==> config.mk <==
export PLATFORM = ihp-sg13g2
export DESIGN_NAME = updown_counter_n_flat
export DESIGN_NICKNAME = d
export VERILOG_FILES = /design/src/rtl/counter_pkg.sv /design/src/rtl/updown_counter_n_if.sv /design/src/rtl/fullAdder.sv /design/src/rtl/incdec_n.sv /design/src/rtl/updown_counter_n.sv /design/src/flat_wrapper.sv
export SDC_FILE = /design/constraint.sdc
export NUM_CORES = 1
export LEC_CHECK = 0
export CAP_MARGIN = 5
export CORE_AREA = 20 20 96 99
export DETAILED_ROUTE_END_ITERATION = 7
export DIE_AREA = 0 0 116 119
export DONT_BUFFER_PORTS = 1
export PLACE_DENSITY = 0.69
export SLEW_MARGIN = 0
export SYNTH_ARGS = -nofsm -noshare
export SYNTH_HDL_FRONTEND = slang
export SYNTH_HIERARCHICAL = 1
export SYNTH_SLANG_ARGS = --single-unit
export TNS_END_PERCENT = 30
==> constraint.sdc <==
create_clock -name clk -period 6.4 [get_ports clk]
set_input_delay 0.96 -clock clk [delete_from_list [all_inputs] [get_ports clk]]
set_output_delay 0.96 -clock clk [all_outputs]
set_load 0.02 [all_outputs]
==> src/rtl/counter_pkg.sv <==
// counter_pkg: shared direction and boundary-mode constants for the up/down counter.
package counter_pkg;
    localparam logic DIR_DOWN  = 1'b0;
    localparam logic DIR_UP    = 1'b1;
    localparam logic MODE_WRAP = 1'b0;
    localparam logic MODE_SAT  = 1'b1;
endpackage

==> src/rtl/updown_counter_n_if.sv <==
// updown_counter_n_if: control inputs and count/flag outputs of the up/down counter.
interface updown_counter_n_if #(parameter int WIDTH = 16);
    logic             en;
    logic             load;
    logic [WIDTH-1:0] load_val;
    logic             dir;
    logic             sat_mode;
    logic [WIDTH-1:0] count;
    logic             zero;
    logic             borrow;
    logic             carry;
    logic             sat;
    modport master (output en, load, load_val, dir, sat_mode,
                    input  count, zero, borrow, carry, sat);
    modport slave  (input  en, load, load_val, dir, sat_mode,
                    output count, zero, borrow, carry, sat);
endinterface

==> src/rtl/fullAdder.sv <==
// fullAdder: one-bit full adder cell of the incdec ripple.
module fullAdder (
    input  logic a,
    input  logic b,
    input  logic ci,
    output logic s,
    output logic co
);
    assign s  = a ^ b ^ ci;
    assign co = (a & b) | (ci & (a ^ b));
endmodule

==> src/rtl/incdec_n.sv <==
// incdec_n: combinational a +/- 1 as a ripple of fullAdder cells.
// Decrement adds all-ones with cin=0, increment adds zero with cin=1.
module incdec_n import counter_pkg::*; #(parameter int WIDTH = 16) (
    input  logic [WIDTH-1:0] a,
    input  logic             dir,
    output logic [WIDTH-1:0] y,
    output logic             cout
);
    logic [WIDTH:0] c;
    assign c[0] = (dir == DIR_UP);
    for (genvar i = 0; i < WIDTH; i++) begin : g_fa
        fullAdder fa (.a(a[i]), .b(dir == DIR_DOWN), .ci(c[i]), .s(y[i]), .co(c[i+1]));
    end
    assign cout = c[WIDTH];
endmodule

==> src/rtl/updown_counter_n.sv <==
// updown_counter_n: loadable up/down counter with wrap or saturate at the range ends
// and registered borrow/carry/sat pulses aligned with the new count.
module updown_counter_n import counter_pkg::*; #(
    parameter int               WIDTH     = 16,
    parameter logic [WIDTH-1:0] RESET_VAL = '0
) (
    input logic                clk,
    input logic                rst,
    updown_counter_n_if.slave  bus
);
    logic [WIDTH-1:0] stepVal;
    logic             cout;
    logic             atEnd;
    incdec_n #(.WIDTH(WIDTH)) u_incdec (.a(bus.count), .dir(bus.dir), .y(stepVal), .cout(cout));
    // Down wraps when no carry out of the all-ones add; up wraps on carry out.
    assign atEnd    = (bus.dir == DIR_UP) ? cout : ~cout;
    assign bus.zero = (bus.count == '0);
    always_ff @(posedge clk or posedge rst) begin
        if (rst) begin
            bus.count  <= RESET_VAL;
            bus.borrow <= 1'b0;
            bus.carry  <= 1'b0;
            bus.sat    <= 1'b0;
        end else if (bus.load) begin
            bus.count  <= bus.load_val;
            bus.borrow <= 1'b0;
            bus.carry  <= 1'b0;
            bus.sat    <= 1'b0;
        end else if (bus.en) begin
            bus.count  <= (atEnd && bus.sat_mode == MODE_SAT) ? bus.count : stepVal;
            bus.borrow <= atEnd && bus.sat_mode == MODE_WRAP && bus.dir == DIR_DOWN;
            bus.carry  <= atEnd && bus.sat_mode == MODE_WRAP && bus.dir == DIR_UP;
            bus.sat    <= atEnd && bus.sat_mode == MODE_SAT;
        end else begin
            bus.borrow <= 1'b0;
            bus.carry  <= 1'b0;
            bus.sat    <= 1'b0;
        end
    end
endmodule

==> src/flat_wrapper.sv <==
// flat-port wrapper written by rule: the top's interface ports become plain ports
module updown_counter_n_flat import counter_pkg::*;
#(
    parameter int               WIDTH     = 16,
    parameter logic [WIDTH-1:0] RESET_VAL = '0
)
  (clk, rst, bus_en, bus_load, bus_load_val, bus_dir, bus_sat_mode, bus_count, bus_zero, bus_borrow, bus_carry, bus_sat);
  updown_counter_n_if #(.WIDTH(WIDTH)) bus_i ();
  input logic clk;
  input logic rst;
  input wire logic [$bits(bus_i.en)-1:0] bus_en;
  input wire logic [$bits(bus_i.load)-1:0] bus_load;
  input wire logic [$bits(bus_i.load_val)-1:0] bus_load_val;
  input wire logic [$bits(bus_i.dir)-1:0] bus_dir;
  input wire logic [$bits(bus_i.sat_mode)-1:0] bus_sat_mode;
  output wire logic [$bits(bus_i.count)-1:0] bus_count;
  output wire logic [$bits(bus_i.zero)-1:0] bus_zero;
  output wire logic [$bits(bus_i.borrow)-1:0] bus_borrow;
  output wire logic [$bits(bus_i.carry)-1:0] bus_carry;
  output wire logic [$bits(bus_i.sat)-1:0] bus_sat;
  assign bus_i.en = bus_en;
  assign bus_i.load = bus_load;
  assign bus_i.load_val = bus_load_val;
  assign bus_i.dir = bus_dir;
  assign bus_i.sat_mode = bus_sat_mode;
  assign bus_count = bus_i.count;
  assign bus_zero = bus_i.zero;
  assign bus_borrow = bus_i.borrow;
  assign bus_carry = bus_i.carry;
  assign bus_sat = bus_i.sat;
  updown_counter_n #(.WIDTH(WIDTH), .RESET_VAL(RESET_VAL)) u_core (.clk(clk), .rst(rst), .bus(bus_i));
endmodule
==> results of run 1 <==
==> worst max-delay path, delay by kind of cell <==
family          cells  cell delay (ps)
mux                 2              330
simple gates       16             2100
compound gates     17             1630
buf+inv             2              280
xor+xnor            1              130
==> power groups by stage <==
stage | Sequential (W) | Combinational, W | Clock (W)
detailed placement | 0.000247 | 0.000150 | 0
global placement | 0.000246 | 0.000143 | 0
finish | 0.000242 | 0.000151 | 0.0000565
CTS | 0.000245 | 0.000151 | 0.0000586
global route | 0.000248 | 0.000167 | 0.0000625
floorplan | 0.000234 | 0.000132 | 0
==> metal layers <==
layer / vias up / GRT usage [%] / routed length [microns]
Metal5: - / 0 / 0
Metal4: 0 / 0 / 123
Metal3: 37 / 8.633 / 2457
Metal2: 610 / 13.86 / 2749
Metal1: 694 / - / -
==> worst max-delay path by stage <==
stage	startpoint	end
final	bus_dir	u_core/bus.count[8]
after global routing	bus_dir	u_core/bus.count[7]
after CTS	bus_dir	u_core/bus.count[8]
after detailed placement	bus_dir	u_core/bus.count[8]
after global placement	bus_dir	u_core/bus.count[8]
after floorplan	bus_dir	u_core/bus.count[15]
==> final cells by class <==
class / count / area [sq um] / share of cell area [%]
sequential: 19 / 930.8 / 32.18
multi-input combinational: 162 / 1755 / 60.66
timing repair buffer: 10 / 72.58 / 2.509
clock inverter: 1 / 5.443 / 0.1882
clock buffer: 5 / 72.58 / 2.509
inverter: 10 / 56.25 / 1.945
==> layout by cell type (no fill, tap or decap) <==
| master | synthesis | layout |
|---|---|---|
| sg13g2_a21oi_1 | 23 | 23 |
| sg13g2_a221oi_1 | 7 | 7 |
| sg13g2_and4_1 | 1 | 1 |
| sg13g2_buf_1 | 3 | 10 |
| sg13g2_buf_4 | 1 | 5 |
| sg13g2_dfrbpq_1 | 19 | 19 |
| sg13g2_inv_1 | 9 | 10 |
| sg13g2_inv_2 | 1 | 1 |
| sg13g2_mux2_1 | 18 | 18 |
| sg13g2_nand2_1 | 8 | 8 |
| sg13g2_nand2b_1 | 9 | 9 |
| sg13g2_nor2_1 | 54 | 54 |
| sg13g2_nor2_2 | 1 | 1 |
| sg13g2_nor3_1 | 1 | 1 |
| sg13g2_nor4_1 | 5 | 5 |
| sg13g2_o21ai_1 | 1 | 1 |
| sg13g2_or2_1 | 1 | 1 |
| sg13g2_xnor2_1 | 32 | 32 |
| sg13g2_xor2_1 | 1 | 1 |
==> state kept, by name, indices dropped and copies added, names as in the netlist <==
register and cells:
u_core/bus.count 16, u_core/bus.borrow 1, u_core/bus.carry 1, u_core/bus.sat 1
==> cells by family (layout without fill, tap and decap cells) <==
family	Yosys count	in the layout	share of synthesized area (%)
DFF	19	19	33.12
xor gates and xnor gates	33	33	17.04
AOI/OAI and AO/OA	31	31	11.36
and+or+nand+nor	80	80	22.40
buffers and inverters	16	26	4.454
muxes	18	18	11.62
==> metrics by stage <==
step                instances  hold slack [ps]  util (%)  setup slack (ps)
finish                    207            427.7     50.44              1035
global route              207            461.6     50.44             530.6
CTS                       207            435.7     50.44              1034
detailed placement        201            424.2     49.08             842.6
global placement          201            411.5     49.08              1054
floorplan                 197            380.6         -              1017
==> impl_metrics.toml, run 1 <==
[critical_path]
worst_r2r_path_depth = 37
critical-path-slowest-cell = "sg13g2_buf_1"
r2r_slack_ps = 1520
criticalPathCategory = "in -> reg"
worst_ep_arrival_time_ps = 5440
worst-endpoint-required_ps = 6480
reg2reg_from = "u_core/bus.count[0]"
setup.worst_path.start_class = "primary input"
worst_r2r_endpoint = "u_core/bus.count[8]"
largest_driver_fanout_on_the_critical_path = 8
max_stage_delay_ps = 250
worstSetupEndpointType = "register"

[placed_design]
routabilityCongestion = 0.5410
dp_hpwl_mm = 4.226
placement.cell_area_sq_um = 2814
portBuffers = 0

[final_layout]
ant_diodes = 0
fin_area_sq_um = 2892
final_net_count = 230
fillers = 347
area_growth_pct = 2.905
drive_above_1_share_pct = 3.382

[logic_synthesis]
synth_top_cells_by_count = "54 x sg13g2_nor2_1, 32 x sg13g2_xnor2_1, 23 x sg13g2_a21oi_1"
yosysTopAreaCellShare_pct = 33.12
yosysSeqAreaShare_pct = 33.12
netlist_area_sq_um = 2811
avgSynthCellArea_sq_um = 14.27
yosysTopAreaCell = "sg13g2_dfrbpq_1"
yosysUniqueCellTypes = 21
gate_count_after_technology_mapping = 197
ys.warnings.count = 21
syn-num-nets = 219
post-synth-top-count-cell = "sg13g2_nor2_1"
ys.flop_type = "sg13g2_dfrbpq_1"
ys_seq_elements = 19
synth.top_cells.by_area = "sg13g2_dfrbpq_1 33%, sg13g2_xnor2_1 17%, sg13g2_nor2_1 14%"

[pwr]
cell_internal_pwr_w = 0.0003036
leakage_nw = 188.3
total_power_w = 0.0004503
p_seq_share_pct = 53.9
switching_share_pct = 32.53
p_switching_w = 0.0001465
p_per_area_nw_per_um2 = 155.7
power.share.clock_pct = 12.5
vdd_ir_drop_max_uv = 731.0
pwr-share-comb_pct = 33.6

[floorplanning]
die-width_microns = 116
floorplan.die_area_sq_um = 13800
dieHeight_microns = 119
rows = 20
tapcell.inserted = 0
io-pin-count = 42
core_sq_um = 5734
start_util_pct = 49.02

[cts]
tritoncts = "built"
post-cts-setup-buffers = 0
cts_num_sinks = 19
worst_skew_pair.late_latency_ps = 190
cts.reportedPaths.clkPinSlew_ps = 40
ctsRootBufferMaster = "sg13g2_buf_4"
cts.repair.resized = 0
htreeDepth = 2
postCtsHoldBufs = 0
clk_path_buf_depth = 2
tritoncts.num_buffers = 5

[route]
viasPerCell = 6.478
route.detailed.wl_per_inst_microns = 25.74
detail_route.wirelength_mm = 5.329
detail_route.drc_violations = 0
drtIter0Drc = 104
route.antenna.remaining_nets = 0
detailroute.via_count = 1341
drt_first_pass_iters = 4

[timing]
report.final.hold_viol_count = 0
rsz0062_at_grt = "false"
report.final.setup_viol = 0
finalWorstPathRequiredPeriod_ps = 5365
tns_ps = 0
finalCritPeriodShare_pct = 83.83
timing.clock.skew_ps = 2.507
max_freq_mhz = 186.4
drv_slew = 0
worst_slew_pin_slew_ps = 233.2
pins_over_their_fanout_limit = 0
slew_headroom_pct = 90.70

[grt]
grt_max_degree = 26
grt_first_pass_wirelength_mm = 8.316
overflow_left_after_global_routing = 0
grt_pass1_vias = 1292
grt_use_total_pct = 5.441
antenna_found_initial = 0

[hold_path]
min-delay-path-class = "reg -> reg"
cell_depth_of_the_worst_hold_path = 2
hold_path_end = "u_core/bus.count[9]"
hold_path.startpoint = "u_core/bus.count[9]"

[outcome]
outcome = "finished clean"

[run]
cap_viol_max_count = 0
Power figures use the tool's default switching activity.
==> inputs of run 2 (changes only) <==
Settings changed: ABC_AREA set to 1, CORE_AREA 20 20 96 99 to 20 20 103 106, DIE_AREA 0 0 116 119 to 0 0 123 126, PLACE_DENSITY 0.69 to 0.72.
Clock period 6.4 ns to 4.7 ns, I/O delays scaled along.
==> run 2 against run 1 <==
  * Clock power is 33% higher
  * Register-to-register slack worse by 900 ps
  * Utilization is 1.7 points higher
  * Largest cell class unchanged
  * Routed wire length is 14% higher
  * Clock skew is 2.4 ps higher
==> impl_metrics.toml, run 2 <==
[timing]
pins_over_their_fanout_limit = 0
drv_slew = 0
max_freq_mhz = 233.8
report.final.setup_viol = 0
layout_setup_ws_ps = 423.2
finalCritPeriodShare_pct = 91.00
report.final.hold_viol_count = 0
finalWorstPathRequiredPeriod_ps = 4277
timing.clock.skew_ps = 4.886
worst_slew_pin_slew_ps = 232.3
slew_headroom_pct = 90.73

[logic_synthesis]
synth_comb_area_leader = "simple AND/OR/NAND/NOR gates"
ys.warnings.count = 21
yosysTopAreaCell = "sg13g2_dfrbpq_1"
synth_top_cells_by_count = "63 x sg13g2_nand2_1, 50 x sg13g2_inv_1, 39 x sg13g2_nand2_2"
post-synth-top-count-cell = "sg13g2_nand2_1"
synth_simple_gate_area_share_pct = 37.53
netlist_area_sq_um = 3360
syn-num-nets = 306
synth.top_cells.by_area = "sg13g2_dfrbpq_1 28%, sg13g2_nand2_1 14%, sg13g2_nand2_2 13%"
ys_seq_elements = 19
yosysSeqAreaShare_pct = 27.70
synth_compound_area_share_pct = 4.320
gate_count_after_technology_mapping = 284
yosys-mux-area-fraction_pct = 9.179
synth-xor-area-share_pct = 7.343
avgSynthCellArea_sq_um = 11.83
ys.flop_type = "sg13g2_dfrbpq_1"
yosysTopAreaCellShare_pct = 27.70
yosysUniqueCellTypes = 17

[final_layout]
area_growth_pct = 6.533
fillers = 424
drive_above_1_share_pct = 24.44
mostFrequentLayoutCells = "63 x sg13g2_nand2_1, 51 x sg13g2_inv_1, 39 x sg13g2_nand2_2, 32 x sg13g2_nand3_1, 22 x sg13g2_buf_1"
ant_diodes = 0
final_net_count = 334
register_with_the_highest_flop_count = "u_core/bus.count"
largest_reg_flops = 16
most_frequent_standard_cell_in_the_layout_excluding_fill_and_tap_cells = "sg13g2_nand2_1"
layout_utilization_pct = 52.14

[critical_path]
critical-path-slowest-cell = "sg13g2_o21ai_1"
worst_ep_arrival_time_ps = 4350
reg2reg_from = "u_core/bus.count[0]"
worst_r2r_endpoint = "u_core/bus.count[0]"
largest_driver_fanout_on_the_critical_path = 7
r2r_slack_ps = 620
setup.worst_path.start_class = "primary input"
worst_r2r_path_depth = 41
criticalPathCategory = "in -> reg"
crit_path_start = "bus_dir"
worst-endpoint-required_ps = 4770
max_stage_delay_ps = 160
worstSetupEndpointType = "register"

[cts]
ctsRootBufferMaster = "sg13g2_buf_4"
tritoncts.num_buffers = 5
clk_path_buf_depth = 2
htreeDepth = 2
cts.reportedPaths.clkPinSlew_ps = 40
cts_num_sinks = 19
tritoncts = "built"
worst_skew_pair.late_latency_ps = 190

[placed_design]
post-place-ws_ps = 79.14
portBuffers = 0
dp_hpwl_mm = 4.847
routabilityCongestion = 0.5013

[route]
routedLengthmetal2_mm = 3.460
viasPerCell = 5.524
detail_route.drc_violations = 0
drtIter0Drc = 82
route.detailed.wl_per_inst_microns = 19.57
drt_first_pass_iters = 4
routed-wl-metal4_microns = 264
detailroute.via_count = 1718
metal3_wirelength_mm = 2.361
detail_route.wirelength_mm = 6.086
route.antenna.remaining_nets = 0

[pwr]
power.share.clock_pct = 9.8
leakage_nw = 220.2
p_seq_share_pct = 50.0
p_switching_w = 0.0002907
pwr-share-comb_pct = 40.2
p_per_area_nw_per_um2 = 214.0
vdd_ir_drop_max_uv = 1579
cell_internal_pwr_w = 0.0004751
switching_share_pct = 37.95

[floorplanning]
rows = 22
io-pin-count = 42
dieHeight_microns = 126
die-width_microns = 123
start_util_pct = 48.94
tapcell.inserted = 0
core_sq_um = 6866
floorplan.die_area_sq_um = 15500

[grt]
overflow_left_after_global_routing = 0
grt_max_degree = 19
grt_use_total_pct = 5.455
grt_first_pass_wirelength_mm = 9.705
grt_pass1_vias = 1575
antenna_found_initial = 0

[outcome]
outcome = "finished clean"

[hold_path]
cell_depth_of_the_worst_hold_path = 2
min-delay-path-class = "reg -> reg"
hold_path_end = "u_core/bus.count[1]"
hold_path.startpoint = "u_core/bus.count[1]"

[run]
cap_viol_max_count = 0
==> run 2: cell types whose count changed after synthesis, moves of 17 or more <==
| cell | before | now |
|---|---|---|
| sg13g2_inv_1 | 9 | 50 |
| sg13g2_inv_2 | 1 | 18 |
| sg13g2_nand2_2 | 0 | 39 |
| sg13g2_nand2_1 | 8 | 63 |
| sg13g2_nand3_1 | 0 | 32 |
| sg13g2_a21oi_1 | 23 | 0 |
| sg13g2_nor2_1 | 54 | 2 |
==> run 2: critical path: cells and delay by family <==
kind                   cells  cell delay, ps
XOR/XNOR                   1             140
AND/OR/NAND/NOR            6             370
buffers and inverters     19            1230
AO/OA/AOI/OAI             16            1920
==> run 2: worst max-delay path by stage <==
| stage | endpoint | cells after the start |
|---|---|---|
| after floorplan | u_core/bus.count[10] | 42 |
| after global placement | u_core/bus.count[5] | 42 |
| after detailed placement | u_core/bus.count[0] | 42 |
| after CTS | u_core/bus.count[0] | 42 |
| after global routing | u_core/bus.count[1] | 42 |
| final | u_core/bus.count[0] | 42 |
==> run 2: metrics by stage <==
| stage | instance area, sq um | cells | TNS, ps | hold slack [ps] | power (W) |
|---|---|---|---|---|---|
| 6_report | 3580 | 311 | 0 | 434.7 | 0.0007660 |
| 5_1_grt | 3580 | 311 | -10.02 | 464.9 | 0.0008251 |
| 4_1_cts | 3482 | 300 | 0 | 442.5 | 0.0007565 |
| 3_5_place_dp | 3404 | 294 | 0 | 432.1 | 0.0006800 |
| 3_3_place_gp | 3404 | 294 | 0 | 428.4 | 0.0006755 |
| 2_1_floorplan | 3360 | 284 | 0 | 386.7 | 0.0006213 |
==> run 2: area by class of cell <==
type                    count  area [sq um]  share of cell area (%)
clock buffers               5         72.58                   2.027
multi-input cells         192          1961                   54.79
repair buffers             26         206.8                   5.778
clock inverters             1         5.443                  0.1521
flip-flops and latches     19         930.8                   26.00
inverters                  68         402.8                   11.25
==> run 2: timing repair <==
action	in CTS	in global routing
setup endpoints to repair	0	16
setup buffers	0	11
hold buffers	0	0
resized for setup	0	6
==> run 2: kinds of logic after synthesis <==
logic type	Yosys count
buffers and inverters	73
AO/OA/AOI/OAI	16
XOR/XNOR	17
flip-flops	19
AND/OR/NAND/NOR	143
multiplexers	16
==> run 2: layer usage <==
metal / part of all wire, % / track usage, %
Metal4: 4.3 / 0
Metal5: 0 / 0
Metal2: 57 / 15.28
Metal3: 39 / 7.635
==> run 2: power groups by stage <==
stage               clock network (W)  logic [W]  registers [W]
floorplan                           0   0.000259       0.000362
global placement                    0   0.000287       0.000388
detailed placement                  0   0.000291       0.000389
CTS                         0.0000765   0.000293       0.000387
global route                0.0000811   0.000350       0.000394
finish                      0.0000752   0.000308       0.000383
